<file path="src/rtl/alu_mdu_if.sv">
// Command/result bundle for the execute-stage arithmetic unit.
// The master drives commands and flush; the slave returns handshake, results and busy.
interface alu_mdu_if #(
    parameter int WIDTH = 32
);
    logic             flush;
    logic             in_valid;
    logic             in_ready;
    logic [3:0]       exe_cmd;
    logic [WIDTH-1:0] val1;
    logic [WIDTH-1:0] val2;
    logic             out_valid;
    logic [WIDTH-1:0] alu_res;
    logic             busy;

    modport master (
        output flush, in_valid, exe_cmd, val1, val2,
        input  in_ready, out_valid, alu_res, busy
    );

    modport slave (
        input  flush, in_valid, exe_cmd, val1, val2,
        output in_ready, out_valid, alu_res, busy
    );
endinterface

</file>
<file path="src/rtl/alu_mdu.sv">
// Execute-stage ALU with single-cycle ops and iterative shift-add multiply /
// restoring divide; results are registered and pulse out_valid once.
module alu_mdu #(
    parameter int WIDTH = 32,
    parameter int SHW   = $clog2(WIDTH)
) (
    input logic      clk,
    input logic      rst_n,
    alu_mdu_if.slave bus
);
    typedef enum logic [1:0] {IDLE, MUL, DIV} state_t;

    state_t           state;
    logic [SHW-1:0]   cnt;
    logic             sel_hi;
    logic [WIDTH-1:0] hi;
    logic [WIDTH-1:0] lo;
    logic [WIDTH-1:0] opnd;
    logic             out_valid;
    logic [WIDTH-1:0] alu_res;

    logic             accept;
    logic             last;
    logic [SHW-1:0]   shamt;
    logic [WIDTH-1:0] sc_res;
    logic [WIDTH:0]   msum;
    logic [WIDTH-1:0] mul_hi_n;
    logic [WIDTH-1:0] mul_lo_n;
    logic [WIDTH:0]   dtrial;
    logic             dok;
    logic [WIDTH-1:0] div_hi_n;
    logic [WIDTH-1:0] div_lo_n;

    assign bus.in_ready  = (state == IDLE) & rst_n;
    assign bus.busy      = (state != IDLE);
    assign bus.out_valid = out_valid;
    assign bus.alu_res   = alu_res;

    assign accept = bus.in_valid & bus.in_ready & ~bus.flush;
    assign last   = (cnt == SHW'(WIDTH - 1));
    assign shamt  = bus.val2[SHW-1:0];

    always_comb begin
        sc_res = '0;
        case (bus.exe_cmd)
            4'd0:  sc_res = bus.val1 + bus.val2;
            4'd2:  sc_res = bus.val1 - bus.val2;
            4'd4:  sc_res = bus.val1 & bus.val2;
            4'd5:  sc_res = bus.val1 | bus.val2;
            4'd6:  sc_res = ~(bus.val1 | bus.val2);
            4'd7:  sc_res = bus.val1 ^ bus.val2;
            4'd8:  sc_res = bus.val1 << shamt;
            4'd9:  sc_res = $unsigned($signed(bus.val1) >>> shamt);
            4'd10: sc_res = bus.val1 >> shamt;
            4'd11: sc_res = {{(WIDTH-1){1'b0}}, $signed(bus.val1) < $signed(bus.val2)};
            default: sc_res = '0;
        endcase
    end

    // Multiply: lo holds the remaining multiplier bits, product shifts in from the top.
    always_comb begin
        msum     = {1'b0, hi} + {1'b0, (lo[0] ? opnd : {WIDTH{1'b0}})};
        mul_hi_n = msum[WIDTH:1];
        mul_lo_n = {msum[0], lo[WIDTH-1:1]};
    end

    // Divide: hi is the partial remainder, lo shifts dividend out and quotient in.
    // A zero divisor always succeeds, yielding all-ones quotient and remainder = dividend.
    always_comb begin
        dtrial   = {hi, lo[WIDTH-1]} - {1'b0, opnd};
        dok      = ~dtrial[WIDTH];
        div_hi_n = dok ? dtrial[WIDTH-1:0] : {hi[WIDTH-2:0], lo[WIDTH-1]};
        div_lo_n = {lo[WIDTH-2:0], dok};
    end

    always_ff @(posedge clk or negedge rst_n) begin
        if (!rst_n) begin
            state     <= IDLE;
            cnt       <= '0;
            sel_hi    <= 1'b0;
            hi        <= '0;
            lo        <= '0;
            opnd      <= '0;
            out_valid <= 1'b0;
            alu_res   <= '0;
        end else begin
            out_valid <= 1'b0;
            case (state)
                IDLE: if (accept) begin
                    cnt <= '0;
                    if (bus.exe_cmd[3:2] == 2'b11) begin
                        sel_hi <= bus.exe_cmd[0];
                        hi     <= '0;
                        if (bus.exe_cmd[1]) begin
                            lo    <= bus.val1;
                            opnd  <= bus.val2;
                            state <= DIV;
                        end else begin
                            lo    <= bus.val2;
                            opnd  <= bus.val1;
                            state <= MUL;
                        end
                    end else begin
                        alu_res   <= sc_res;
                        out_valid <= 1'b1;
                    end
                end
                MUL: if (bus.flush) begin
                    state <= IDLE;
                    cnt   <= '0;
                end else begin
                    hi  <= mul_hi_n;
                    lo  <= mul_lo_n;
                    cnt <= cnt + 1'b1;
                    if (last) begin
                        state     <= IDLE;
                        cnt       <= '0;
                        alu_res   <= sel_hi ? mul_hi_n : mul_lo_n;
                        out_valid <= 1'b1;
                    end
                end
                DIV: if (bus.flush) begin
                    state <= IDLE;
                    cnt   <= '0;
                end else begin
                    hi  <= div_hi_n;
                    lo  <= div_lo_n;
                    cnt <= cnt + 1'b1;
                    if (last) begin
                        state     <= IDLE;
                        cnt       <= '0;
                        alu_res   <= sel_hi ? div_hi_n : div_lo_n;
                        out_valid <= 1'b1;
                    end
                end
                default: state <= IDLE;
            endcase
        end
    end
endmodule

</file>
<file path="src/flat_wrapper.sv">
// flat-port wrapper written by rule: the top's interface ports become plain ports
module alu_mdu_flat 
#(
    parameter int WIDTH = 32,
    parameter int SHW   = $clog2(WIDTH)
)
  (clk, rst_n, bus_flush, bus_in_valid, bus_exe_cmd, bus_val1, bus_val2, bus_in_ready, bus_out_valid, bus_alu_res, bus_busy);
  alu_mdu_if #(.WIDTH(WIDTH)) bus_i ();
  input logic clk;
  input logic rst_n;
  input wire logic [$bits(bus_i.flush)-1:0] bus_flush;
  input wire logic [$bits(bus_i.in_valid)-1:0] bus_in_valid;
  input wire logic [$bits(bus_i.exe_cmd)-1:0] bus_exe_cmd;
  input wire logic [$bits(bus_i.val1)-1:0] bus_val1;
  input wire logic [$bits(bus_i.val2)-1:0] bus_val2;
  output wire logic [$bits(bus_i.in_ready)-1:0] bus_in_ready;
  output wire logic [$bits(bus_i.out_valid)-1:0] bus_out_valid;
  output wire logic [$bits(bus_i.alu_res)-1:0] bus_alu_res;
  output wire logic [$bits(bus_i.busy)-1:0] bus_busy;
  assign bus_i.flush = bus_flush;
  assign bus_i.in_valid = bus_in_valid;
  assign bus_i.exe_cmd = bus_exe_cmd;
  assign bus_i.val1 = bus_val1;
  assign bus_i.val2 = bus_val2;
  assign bus_in_ready = bus_i.in_ready;
  assign bus_out_valid = bus_i.out_valid;
  assign bus_alu_res = bus_i.alu_res;
  assign bus_busy = bus_i.busy;
  alu_mdu #(.WIDTH(WIDTH), .SHW(SHW)) u_core (.clk(clk), .rst_n(rst_n), .bus(bus_i));
endmodule
</file>
<file path="config.mk">
export PLATFORM = ihp-sg13g2
export DESIGN_NAME = alu_mdu_flat
export DESIGN_NICKNAME = d
export VERILOG_FILES = /design/src/rtl/alu_mdu_if.sv /design/src/rtl/alu_mdu.sv /design/src/flat_wrapper.sv
export SDC_FILE = /design/constraint.sdc
export NUM_CORES = 1
export LEC_CHECK = 0
export BUFFER_PORTS_ARGS = -buffer_cell sg13g2_buf_2
export CAP_MARGIN = 5
export CORE_MARGIN = 20
export CORE_UTILIZATION = 35
export DETAILED_ROUTE_END_ITERATION = 8
export PLACE_DENSITY_LB_ADDON = 0.05
export SETUP_SLACK_MARGIN = 0.3
export SYNTH_ARGS = -nofsm -noshare
export SYNTH_HDL_FRONTEND = slang
export SYNTH_SLANG_ARGS = --single-unit
</file>
<file path="constraint.sdc">
create_clock -name clk -period 5.9 [get_ports clk]
set_clock_uncertainty 0.1 [all_clocks]
set_input_delay 1.18 -clock clk [delete_from_list [all_inputs] [get_ports clk]]
set_output_delay 1.18 -clock clk [all_outputs]
set_load 0.01 [all_outputs]
</file>
### Word-level counts from Yosys, hierarchy flattened

Index checks and enable logic that the tools add are counted.

* bits in registers: 137
* latch bits: 0
* bits in writable memories: 0
* ROM bits: 0
* output and inout port bits: 35
* word-level logic and storage cells: 97
* memories: 0

* add/subtract/negate cells: 5
* multipliers: 0
* divide/modulo/power cells: 0
* magnitude comparators: 1
* equal/unequal tests: 21
* shift-type cells: 3
* muxes and demuxes: 39
* bitwise operators: 9
* reductions and logical operators: 11

Operator list (count)
* $mux 32: 20
* $pmux 32 s10: 1
* $pmux 32 s3: 3
* $add 32x32->33: 1
* $sub 33x32->33: 1
* $add 32x32->32: 1
* $and 32x32->32: 1
* $lt 32x32->1: 1
* $not 32->32: 1
* $or 32x32->32: 1
* $shl 32x5->32: 1
* $shr 32x5->32: 1
* $sshr 32x5->32: 1
* $sub 32x32->32: 1
* $xor 32x32->32: 1
* $eq 4x3->1 const B: 4
* $eq 4x4->1 const B: 4
* $mux 5: 3
* $mux 2: 5
* $pmux 5 s2: 1
* $ne 2x2->1 const B: 4
* $reduce_and 7->1: 1
* $ne 2x1->1 const B: 3
* $reduce_and 3->1: 2
* 18 further kinds: 26

### Logic depth before layout (Yosys ltp)

Gate-level depths: netlist of run 1.

* word-level depth: 6
* mapped depth: 24
* mapped depth without buffers: 18

### Worst setup path before layout of run 1

Ideal clock, no wire load.

* kind: input-to-reg
* start: input port bus_val2[12]
* end: register u_core.alu_res[31], in the netlist u_core.bus.alu_res[31]
* data arrival time: 3774 ps
* required time: 5662 ps
* slack: 1888 ps
* stages: 21
* path through: buf_8 > xor2_1 > nand4_1 > or4_1 > or4_1 > and3_1 > or4_1 > a21oi_2 > nor4_2 > nor4_1 > o21ai_1 > buf_4 > nand3_1 > nand4_1 > o21ai_1 > o21ai_1 > buf_4 > a221oi_1 > xnor2_1 > nand2_1 > a221oi_1

* word-level cells in the longest chain between the ends: 5
* elaborated cells on any way between the ends: 6
* classes of those cells: add/sub: 2; mux: 4

RTL lines
* start, declared: line flat_wrapper.sv:15 `input wire logic [$bits(bus_i.val2)-1:0] bus_val2;`
* $sub 32x32->32 / $add 32x32->32 (equally long branches): line alu_mdu.sv:47, alu_mdu.sv:46
* $pmux 32 s10 (*): line alu_mdu.sv:45 `case (bus.exe_cmd)`
* $mux 32 (*): line alu_mdu.sv:91 `if (bus.exe_cmd[3:2] == 2'b11) begin`
* $mux 32 (*): line alu_mdu.sv:89 `IDLE: if (accept) begin`
* $pmux 32 s3 (*): line alu_mdu.sv:88 `case (state)`
* end signal, assigned: line alu_mdu.sv:104 `alu_res <= sc_res;`
* end signal, assigned: line alu_mdu.sv:118 `alu_res <= sel_hi ? mul_hi_n : mul_lo_n;`
* end signal, assigned: line alu_mdu.sv:132 `alu_res <= sel_hi ? div_hi_n : div_lo_n;`
* end, declared: line alu_mdu.sv:20 `logic [WIDTH-1:0] alu_res;`

Mark *: on every way between the ends. The rest lies on a longest branch, timed or not. The select of a mux whose other input is x is not followed.
A chain may end at the register's enable or synchronous reset.

### Final worst setup path of run 1

* start: input port bus_val1[0]
* end: register u_core.alu_res[31], in the netlist u_core.bus.alu_res[31]

* word-level cells in the longest chain between the ends: 5
* elaborated cells on any way between the ends: 9
* classes of those cells: add/sub: 2; shift: 3; mux: 4

RTL lines
* start, declared: line flat_wrapper.sv:14 `input wire logic [$bits(bus_i.val1)-1:0] bus_val1;`
* $sub 32x32->32 (tied with other cells): line alu_mdu.sv:47 `4'd2: sc_res = bus.val1 - bus.val2;`
* $pmux 32 s10 (*): line alu_mdu.sv:45
* $mux 32 (*): line alu_mdu.sv:91
* $mux 32 (*): line alu_mdu.sv:89
* $pmux 32 s3 (*): line alu_mdu.sv:88

Marks and branches as above.

==> results of run 1 <==
==> registers in the layout (all words and copies together) (netlist names) <==
| signal | cells |
|---|---|
| u_core.bus.out_valid | 1 |
| u_core.hi | 32 |
| u_core.sel_hi | 1 |
| u_core.lo | 32 |
| u_core.cnt | 5 |
| u_core.bus.alu_res | 32 |
| u_core.state | 2 |
| u_core.opnd | 32 |
==> cell usage after synthesis <==
library cell and number:
a21o_1 44, a21oi_1 393, a21oi_2 2, a221oi_1 80, a22oi_1 104, and2_1 65, and3_1 15, and3_2 4
and4_1 4, buf_1 357, buf_2 30, buf_4 13, buf_8 2, dfrbpq_1 137, inv_1 125, inv_2 1
mux2_1 156, mux4_1 3, nand2_1 318, nand2b_1 62, nand3_1 89, nand3b_1 18, nand4_1 29, nor2_1 403
nor2b_1 97, nor2b_2 1, nor3_1 77, nor4_1 20, nor4_2 4, o21ai_1 394, or2_1 37, or3_1 15
or4_1 12, xnor2_1 120, xor2_1 45
==> final cells by class <==
class                           count  area share, %
Multi-Input combinational cell   2611           66.4
Sequential cell                   137           17.2
Timing Repair Buffer              450           8.84
Clock buffer                       49           5.68
Inverter                          126           1.76
Clock inverter                      9          0.125
==> per-layer routing <==
metal / wire [um] / share of wire (%)
Metal2: 60400 / 49
Metal5: 3 / 0.0025
Metal3: 55300 / 45
Metal4: 6430 / 5.3
==> cells by family (layout without fill, tap and decap cells) <==
kind of cell    Yosys count  count (layout)
simple gates           1270            1270
mux                     159             159
compound gates         1017            1017
buf+inv                 528             634
flops                   137             137
xor+xnor                165             165
==> worst paths after layout <==
kind	end	slack (ns)	cells past startpoint
max	u_core.bus.alu_res[31]	1.32	20
min	u_core.opnd[23]	0.19	2
max reg2reg	u_core.bus.alu_res[23]	1.64	20
min reg2reg	u_core.opnd[23]	0.19	2
max in group asynchronous	u_core.hi[16]	3.02	7
min in group asynchronous	u_core.bus.alu_res[9]	1.10	1
==> power breakdown <==
part / switching, W / internal, W
combinational: 0.00114 / 0.000685
clock: 0.000445 / 0.00121
sequential: 0.000170 / 0.00152
total: 0.00175 / 0.00341
==> critical path, delay by kind of cell <==
family / cells / cell delay (ns)
compound gates: 10 / 2.02
simple gates: 7 / 1.12
buf+inv: 2 / 0.21
xor+xnor: 1 / 0.10
==> metrics by stage <==
step	power [W]	hold WS, ns	instance area [um^2]	worst slack, ns	cells
4_1_cts	0.00516	0.187	39100	1.41	3382
6_report	0.00517	0.188	39100	1.32	3382
3_3_place_gp	0.00349	0.170	36900	1.15	3324
5_1_grt	0.00543	0.201	39100	1.03	3382
2_1_floorplan	0.00297	0.174	36500	1.89	3276
3_5_place_dp	0.00350	0.181	36900	1.07	3324
==> out/metrics.csv, run 1 <==
stage;metric;value;unit
sta;Slew HR;73.8;%
worst_setup_path;slowest stage delay, CP;0.54;ns
final_layout;Core Util, Final;38.2;%
die;Die X;363;um
yosys;Compound-Gate Fraction of Synth Area;27.5;%
die;Core Rows;84;
die;Die Ht;363;um
yosys;Cell Area, Synth;36500;um^2
routing;DR pass1 iterations;5;
grt;Metal3 GRT Util;19.1;%
final_layout;ant diodes;0;
yosys;post-synthesis mux area share;8.07;%
grt;Most Crowded Layer GR;Metal2;
place;IO buf count;106;
final_layout;number of fill cells;6948;
worst_setup_path;WP data arrival;4.63;ns
clock_network;postcts setup bufs;0;
power_and_ir_drop;Max IR drop VDD;0.00266;V
clock_network;CTS max path bufs;3;
yosys;Synth area leader;dfrbpq_1;
yosys;syn_area_per_cell;11.1;um^2
die;core area;102000;um^2
die;tap cell count;0;
grt;grt ovf;0;
yosys;Synthesized Nets;3348;
worst_hold_path;Hold WC Path Type;register to register;
grt;first-pass GRT wire length;176000;um
yosys;XOR/XNOR Fraction of Synth Area;6.56;%
routing;DRC viols;0;
clock_network;CTS tree;done;
worst_setup_path;cell repeated most along the worst path;o21ai_1;
sta;final setup vio count;0;
yosys;sequential-to-total area share from yosys stat;18.4;%
routing;vias;23540;
grt;pin count of the biggest net entering global routing;17;
sta;unrepaired setup endpoints after global routing;no;
sta;period utilization;77.6;%
clock_network;Num Clock Sinks;137;
clock_network;CTS resizes;0;
worst_setup_path;CP endpoint kind;register;
final_layout;commonest non-fill, non-tap cell in the layout;nor2_1;
routing;DR iter-0 viols;1834;
final_layout;multi-input logic area;26000;um^2
worst_setup_path;Worst Path Required;5.96;ns
final_layout;fin nets;3447;
sta;Hold Fails Final Rpt;0;
yosys;simple-gate share of the synthesized area;29.1;%
yosys;Distinct cells, synth;35;
yosys;top cell type's share of synthesized area;18.4;%
final_layout;Storage cell area;6710;um^2
sta;TNS Setup;0;ns
die;die area;132000;um^2
final_layout;share of cells above drive strength 1;4.94;%
job;Max Cap Viol;0;
final_layout;Area Growth Syn to Fin;7.21;%
sta;Worst Max-Slew Pin Slew;0.656;ns
grt;Metal4 usage in global routing;0.583;%
worst_setup_path;crit path launch;bus_val1[0];
yosys;Synth Register Bits;137;
die;initial core utilization;35.6;%
routing;post-route ant nets;0;
routing;vias per cell;6.96;
worst_setup_path;Cell Chain, Critical Path;buf_2 > buf_1 > a21oi_1 > o21ai_1 > a221oi_1 > or4_1 > and3_1 > or4_1 > a21oi_2 > nor4_2 > nor4_1 > o21ai_1 > a22oi_1 > nor4_1 > o21ai_1 > o21ai_1 > a221oi_1 > xnor2_1 > nand2_1 > a221oi_1;
clock_network;Root Driver;buf_16;
clock_network;cts hold-fix bufs;0;
power_and_ir_drop;P_leak;4090;nW
sta;max-fanout violation count;1;
worst_setup_path;worst r2r src;u_core.hi[9];
power_and_ir_drop;Power Density;132;nW/um^2
clock_network;H-tree depth;5;
worst_setup_path;Max FO, Critical Path;6;
clock_network;cts bufs inserted;49;
worst_setup_path;Crit Path Class;input port to register;
worst_setup_path;CP startpoint kind;input port;
worst_setup_path;CP max-delay cell;a221oi_1;
yosys;main combinational cell family by area after synthesis;simple AND/OR/NAND/NOR gates;
die;num ports;107;
clock_network;Reg clk slew, reported paths;0.02;ns
grt;number of global-route vias before repair;22603;
clock_network;later-pin clock latency in the skew report;0.30;ns
status;failing checks;max-fanout violations;
yosys;Post-Syn Instances;3276;
place;RePlAce Congestion;0.550;
place;dpl hpwl;103000;um
yosys;yosys warns;1;
sta;Peak Freq;218;MHz
worst_hold_path;hold path startpoint;u_core.opnd[23];
routing;routed wire length;122000;um
status;status;finished with violations;
final_layout;most frequent cells in the layout;403 x nor2_1, 394 x o21ai_1, 393 x a21oi_1;
sta;Final min period;4.58;ns
routing;Wirelength per Cell;36.1;um
yosys;Area contributors post-synth;dfrbpq_1 18%, o21ai_1 9.8%, a21oi_1 9.8%;
grt;Tot GR Track Use;11.8;%
sta;max-slew violation count;0;
grt;grt Metal2 use;28.4;%
grt;antenna violations before repair;0;
Note: power is estimated with default switching activity, not from simulation.
==> inputs of run 2 (changes only) <==
clock period = 4.3 ns   (was 5.9 ns; I/O delays follow)
==> run 2 against run 1 <==
  * The flow still finishes with violations (max-fanout violations)
  * Combinational power rose by 42%
  * Sequential share of layout area fell by 0.18 points
  * Largest power group unchanged
  * Sequential power rose by 37%
  * Highest routed layer unchanged
==> out/metrics.csv, run 2 (synthesis gave the netlist of run 1 again) <==
stage;metric;value;unit;change
clock_network;Reg clk slew, reported paths;0.02;ns;about the same
grt;first-pass GRT wire length;178000;um;+1.2%
final_layout;commonest non-fill, non-tap cell in the layout;nor2_1;;
clock_network;H-tree depth;5;;unchanged
clock_network;CTS tree;done;;
routing;DRT Metal2 WL;60300;um;-0.13%
clock_network;later-pin clock latency in the skew report;0.30;ns;about the same
sta;max-slew violation count;0;;unchanged
final_layout;number of fill cells;6966;;+0.26%
die;initial core utilization;35.6;%;unchanged
sta;period utilization;91.5;%;
power_and_ir_drop;Seq pwr share;32.3;%;-0.4 points
clock_network;Root Driver;buf_16;;
routing;DRC viols;0;;unchanged
sta;final setup vio count;0;;unchanged
sta;Final min period;3.93;ns;
routing;Metal3 WL post-DR;55100;um;-0.28%
power_and_ir_drop;Pint;0.00474;W;+39%
power_and_ir_drop;Max IR drop VDD;0.00434;V;+63%
grt;grt ovf;0;;unchanged
sta;Hold Fails Final Rpt;0;;unchanged
final_layout;fin nets;3489;;+1.2%
clock_network;cts bufs inserted;49;;unchanged
final_layout;Area Growth Syn to Fin;8.32;%;
die;die area;132000;um^2;unchanged
final_layout;Core Util, Final;38.6;%;+0.40 points
power_and_ir_drop;Sw Ratio;33.7;%;-0.27 points
routing;Metal4 wire length;7000;um;+8.9%
worst_setup_path;Worst Path Required;4.35;ns;-1.61 ns
place;IO buf count;106;;unchanged
place;RePlAce Congestion;0.538;;-2.3%
worst_hold_path;Hold WC Path Type;register to register;;
final_layout;most frequent cells in the layout;403 x nor2_1, 394 x o21ai_1, 392 x a21oi_1;;
grt;number of global-route vias before repair;23187;;+2.6%
sta;max-fanout violation count;1;;unchanged
routing;vias per cell;6.98;;+0.29%
sta;Slew HR;80.9;%;+7.0 points
routing;routed wire length;123000;um;+0.41%
worst_hold_path;hold path startpoint;u_core.bus.alu_res[15];;
routing;post-route ant nets;0;;unchanged
routing;DR pass1 iterations;5;;unchanged
place;placed insts;3351;;+0.81%
job;Max Cap Viol;0;;unchanged
die;tap cell count;0;;unchanged
worst_hold_path;Worst Hold Depth;2;;unchanged
routing;DR iter-0 viols;1668;;-9.1%
grt;pin count of the biggest net entering global routing;17;;unchanged
status;failing checks;max-fanout violations;;
die;Die Ht;363;um;unchanged
die;Core Rows;84;;unchanged
worst_setup_path;worst r2r src;u_core.hi[0];;
clock_network;cts hold-fix bufs;0;;unchanged
sta;unrepaired setup endpoints after global routing;yes;;
die;core area;102000;um^2;unchanged
clock_network;CTS max path bufs;3;;unchanged
worst_setup_path;Crit Path Class;input port to register;;
sta;TNS Setup;0;ns;unchanged
power_and_ir_drop;Power Density;181;nW/um^2;+37%
place;dpl hpwl;104000;um;+0.75%
worst_setup_path;CP startpoint kind;input port;;
status;status;finished with violations;;
worst_setup_path;Max FO, Critical Path;5;;-1
routing;vias;23915;;+1.6%
final_layout;Non-Filler Instances;3426;;+1.3%
die;num ports;107;;unchanged
grt;antenna violations before repair;1;;+1
final_layout;share of cells above drive strength 1;5.32;%;+0.38 points
clock_network;Num Clock Sinks;137;;unchanged
grt;Tot GR Track Use;11.8;%;+0.057 points
power_and_ir_drop;P_leak;4060;nW;-0.59%
power_and_ir_drop;Clk network pwr share;31.4;%;-0.6 points
worst_setup_path;WP data arrival;3.99;ns;-0.64 ns
die;Die X;363;um;unchanged
worst_setup_path;CP endpoint kind;register;;
sta;Worst Max-Slew Pin Slew;0.480;ns;-0.177 ns
worst_setup_path;worst reg2reg path depth;18;;-10%
worst_setup_path;crit path launch;bus_val1[10];;
power_and_ir_drop;Comb pwr share;36.2;%;+0.9 points
power_and_ir_drop;Switching Power;0.00241;W;+37%
sta;Peak Freq;254;MHz;
routing;Wirelength per Cell;35.8;um;-0.88%
## run 2: cell types whose count changed in the layout (fill, tap and decap cells not counted), sizes merged
cell,change
buf,+42
antennanp,+2
## run 2: stage by stage
step	setup WS [ns]	cell area [um^2]	hold slack, ns	total power, W
detailed placement	0.00694	37100	0.177	0.00485
floorplan	0.608	36500	0.174	0.00407
finish	0.367	39500	0.184	0.00716
global placement	0.0536	37100	0.173	0.00483
global route	0.134	39500	0.207	0.00755
CTS	0.356	39300	0.183	0.00711
## run 2: final cells by class
type | instances | area (um^2) | area share, %
Antenna cell | 2 | 10.9 | 0.0275
Timing Repair Buffer | 492 | 3850 | 9.74
Clock inverter | 9 | 49.0 | 0.124
Sequential cell | 137 | 6710 | 17.0
Clock buffer | 49 | 2220 | 5.62
Inverter | 126 | 688 | 1.74
Multi-Input combinational cell | 2611 | 26000 | 65.8
## run 2: metal layers
| metal | vias up | share of wire [%] | GRT usage (%) |
|---|---|---|---|
| Metal1 | 11641 | - | - |
| Metal2 | 11326 | 49 | 28.5 |
| Metal3 | 931 | 45 | 19.2 |
| Metal4 | 17 | 5.7 | 0.516 |
| Metal5 | - | 0.14 | 0 |
## run 2: path summary, 6_finish.rpt
path	to	slack, ns
setup / recovery	u_core.bus.alu_res[31]	0.37
hold / removal	u_core.bus.alu_res[15]	0.18
setup reg to reg	u_core.bus.alu_res[17]	0.61
hold reg to reg	u_core.bus.alu_res[15]	0.18
max in group asynchronous	u_core.hi[26]	1.91
min in group asynchronous	u_core.lo[13]	1.02
## run 2: power groups by stage
stage | clock [W] | combinational, W | sequential (W)
6_report | 0.00225 | 0.00259 | 0.00231
5_1_grt | 0.00232 | 0.00287 | 0.00235
4_1_cts | 0.00225 | 0.00254 | 0.00232
3_5_place_dp | 0 | 0.00252 | 0.00233
3_3_place_gp | 0 | 0.00250 | 0.00233
2_1_floorplan | 0 | 0.00191 | 0.00216
## run 2: repair_timing
action / CTS / global route
endpoints found under the setup margin: 0 / 44
setup buffers: 0 / 15
resized for setup: 0 / 1
## run 2: worst max-delay path, cell delays in order
cell and delay, ns:
buf_2 0.07, xor2_1 0.17, nand4_1 0.16, buf_4 0.12
or4_1 0.21, or4_1 0.24, and3_1 0.10, or4_1 0.26
a21oi_2 0.19, nor4_2 0.11, nor4_1 0.18, o21ai_1 0.11
buf_4 0.10, nand3_1 0.05, nand4_1 0.12, o21ai_1 0.21
o21ai_1 0.19, a221oi_1 0.19, xnor2_1 0.12, nand2_1 0.08
a221oi_1 0.14
==> inputs of run 3 (changes only) <==
ABC_AREA = 1   (was not set)
CTS_BUF_LIST = sg13g2_buf_16   (was not set)
==> run 3 against run 2 <==
  * The run still ends with max-fanout violations unresolved
  * Highest routed layer unchanged
  * Clock power is essentially flat
  * Total power grew 43%
  * Synthesized cell count shrank 4.7%
  * Die area shrank 9.3%
  * First-iteration DRC count shrank 7.0%
==> out/metrics.csv, run 3 <==
stage;metric;value;unit;change
yosys;Post-Syn Instances;3121;;-4.7%
yosys;top_reg_cell synth;dfrbpq_1;;
grt;number of global-route vias before repair;21312;;-8.1%
routing;routed wire length;108000;um;-12%
die;Die Ht;346;um;-4.7%
worst_setup_path;slowest stage delay, CP;0.25;ns;about the same
power_and_ir_drop;Max IR drop VDD;0.00797;V;+84%
routing;DRC viols;0;;unchanged
die;Die X;346;um;-4.7%
clock_network;Num Clock Sinks;137;;unchanged
power_and_ir_drop;Clk network pwr share;22.1;%;-9.3 points
routing;DRT Metal2 WL;52500;um;-13%
grt;first-pass GRT wire length;155000;um;-13%
worst_setup_path;CP max-delay cell;a221oi_1;;
sta;Worst Max-Slew Pin Slew;0.410;ns;-0.0697 ns
grt;Metal3 GRT Util;18.3;%;-0.86 points
worst_setup_path;Max FO, Critical Path;4;;-1
grt;Most Crowded Layer GR;Metal2;;
grt;pin count of the biggest net entering global routing;17;;unchanged
routing;Metal3 WL post-DR;48400;um;-12%
routing;DR pass1 iterations;5;;unchanged
die;tap cell count;0;;unchanged
die;initial core utilization;35.4;%;-0.20 points
final_layout;Area Growth Syn to Fin;11.5;%;
worst_setup_path;CP startpoint kind;input port;;
yosys;Synth Register Bits;137;;unchanged
clock_network;CTS max path bufs;3;;unchanged
status;status;finished with violations;;
routing;vias per cell;6.53;;-6.5%
worst_hold_path;Hold WC Path Type;register to register;;
power_and_ir_drop;Pint;0.00605;W;+28%
yosys;Synth top cells by count;562 x nand2_1, 349 x a21oi_1, 349 x inv_1;;
place;placed insts;3237;;-3.4%
yosys;sequential-to-total area share from yosys stat;20.5;%;+2.1 points
final_layout;share of cells above drive strength 1;10.6;%;+5.3 points
yosys;top cell type's share of synthesized area;20.5;%;+2.1 points
routing;vias;22268;;-6.9%
clock_network;CTS tree;done;;
sta;Slew HR;83.7;%;+2.8 points
yosys;most frequent cell after synthesis;nand2_1;;
routing;Metal4 wire length;7070;um;+0.96%
final_layout;ant diodes;0;;-2
routing;DR iter-0 viols;1551;;-7.0%
sta;tightest hold margin;0.181;ns;-0.00290 ns
power_and_ir_drop;Sw Ratio;40.7;%;+7.0 points
clock_network;cts bufs inserted;49;;unchanged
power_and_ir_drop;Power Density;280;nW/um^2;+55%
sta;TNS Setup;0;ns;unchanged
grt;grt Metal2 use;27.3;%;-1.2 points
sta;Hold Fails Final Rpt;0;;unchanged
worst_setup_path;Crit Path Class;input port to register;;
power_and_ir_drop;Comb pwr share;49.2;%;+13 points
grt;Metal4 usage in global routing;0.390;%;-0.13 points
power_and_ir_drop;Pwr Total;0.0102;W;+43%
sta;Final min period;3.99;ns;+0.0574 ns
grt;antenna violations before repair;0;;-1
clock_network;H-tree depth;5;;unchanged
die;die area;119000;um^2;-9.3%
routing;Wirelength per Cell;31.7;um;-11%
sta;unrepaired setup endpoints after global routing;yes;;
final_layout;commonest non-fill, non-tap cell in the layout;nand2_1;;
yosys;Distinct cells, synth;37;;+5.7%
die;Core Rows;80;;-4.8%
final_layout;Non-Filler Instances;3412;;-0.41%
yosys;yosys warns;1;;unchanged
die;core area;92300;um^2;-9.9%
die;num ports;107;;unchanged
grt;Tot GR Track Use;11.3;%;-0.53 points
place;IO buf count;106;;unchanged
place;dpl hpwl;90600;um;-13%
yosys;Synthesized Nets;3193;;-4.6%
worst_setup_path;cell repeated most along the worst path;buf_1;;
clock_network;Reg clk slew, reported paths;0.02;ns;about the same
power_and_ir_drop;P_leak;3600;nW;-11%
routing;post-route ant nets;0;;unchanged
clock_network;later-pin clock latency in the skew report;0.30;ns;about the same
final_layout;fin nets;3477;;-0.34%
place;RePlAce Congestion;0.517;;-3.9%
clock_network;Root Driver;buf_16;;
place;Placement Setup Slack;0.0974;ns;+0.0905 ns
grt;grt ovf;0;;unchanged
sta;Final WS setup;0.310;ns;-0.0574 ns
sta;final setup vio count;0;;unchanged
worst_setup_path;WP data arrival;4.06;ns;+0.07 ns
status;failing checks;max-fanout violations;;
yosys;Synth area leader;dfrbpq_1;;
yosys;Cell Area, Synth;32700;um^2;-10%
power_and_ir_drop;Switching Power;0.00416;W;+73%
sta;max-fanout violation count;1;;unchanged
yosys;Area contributors post-synth;dfrbpq_1 21%, nand2_1 12%, a21oi_1 9.7%;;
sta;Peak Freq;251;MHz;-1.4%
job;Max Cap Viol;0;;unchanged
final_layout;most frequent cells in the layout;543 x nand2_1, 357 x buf_1, 356 x inv_1;;
yosys;syn_area_per_cell;10.5;um^2;-5.9%
clock_network;cts hold-fix bufs;0;;unchanged
sta;max-slew violation count;0;;unchanged
power_and_ir_drop;Seq pwr share;28.7;%;-3.6 points
worst_setup_path;CP endpoint kind;register;;
sta;period utilization;92.8;%;+1.3 points
worst_setup_path;Worst Path Required;4.37;ns;+0.02 ns
## run 3: per-stage QoR
stage                     utilization (%)  area [um^2]
after floorplan                         -        32700
after global placement               35.8        33000
after detailed placement             35.8        33000
after CTS                            38.3        35300
after global routing                 39.5        36500
final                                39.5        36500
## run 3: power groups by stage
stage | registers (W) | logic, W | clock network, W
3_3_place_gp | 0.00293 | 0.00472 | 0
2_1_floorplan | 0.00280 | 0.00363 | 0
4_1_cts | 0.00293 | 0.00478 | 0.00227
5_1_grt | 0.00298 | 0.00561 | 0.00233
6_report | 0.00293 | 0.00503 | 0.00226
3_5_place_dp | 0.00293 | 0.00474 | 0
## run 3: worst max-delay path, delay by kind of cell
kind                   cells  cell delay [ns]
buffers and inverters     32             2.19
AO/OA/AOI/OAI              3             0.65
AND/OR/NAND/NOR            4             0.36
## run 3: worst paths after layout
kind	from	endpoint	slack, ns	depth (start not counted)
hold reg to reg	u_core.cnt[4]	u_core.cnt[4]	0.18	2
hold / removal	u_core.cnt[4]	u_core.cnt[4]	0.18	2
min in group asynchronous	rst_n	u_core.hi[28]	0.93	2
setup reg to reg	u_core.lo[0]	u_core.bus.alu_res[28]	0.55	37
setup / recovery	bus_val1[0]	u_core.bus.alu_res[0]	0.31	39
max in group asynchronous	rst_n	u_core.lo[24]	2.01	6
## run 3: final cells by class
cell class | count | area [um^2]
multi-input cells | 2359 | 21400
clock inverters | 9 | 49.0
clock buffers | 49 | 2220
inverters | 378 | 2170
flip-flops and latches | 137 | 6720
repair buffers | 480 | 3860
fillers | 6389 | 55900
## run 3: logic make-up after synthesis
| logic type | share of synthesized area (%) |
|---|---|
| flops | 20.5 |
| xor+xnor | 2.44 |
| simple gates | 34.3 |
| mux | 1.44 |
| buf+inv | 14.3 |
| compound gates | 27.0 |
## run 3: timing repair
item / CTS / global route
cloned: 0 / 0
setup buffers: 2 / 115
setup endpoints to repair: 3 / 63
resized for setup: 2 / 58
pin swaps: 1 / 43
## run 3: per-layer routing
metal   share of wire, %  vias to the layer above
Metal5              0.12                        -
Metal4               6.5                       16
Metal3                45                      908
Metal2                49                    10380
Metal1                 -                    10964
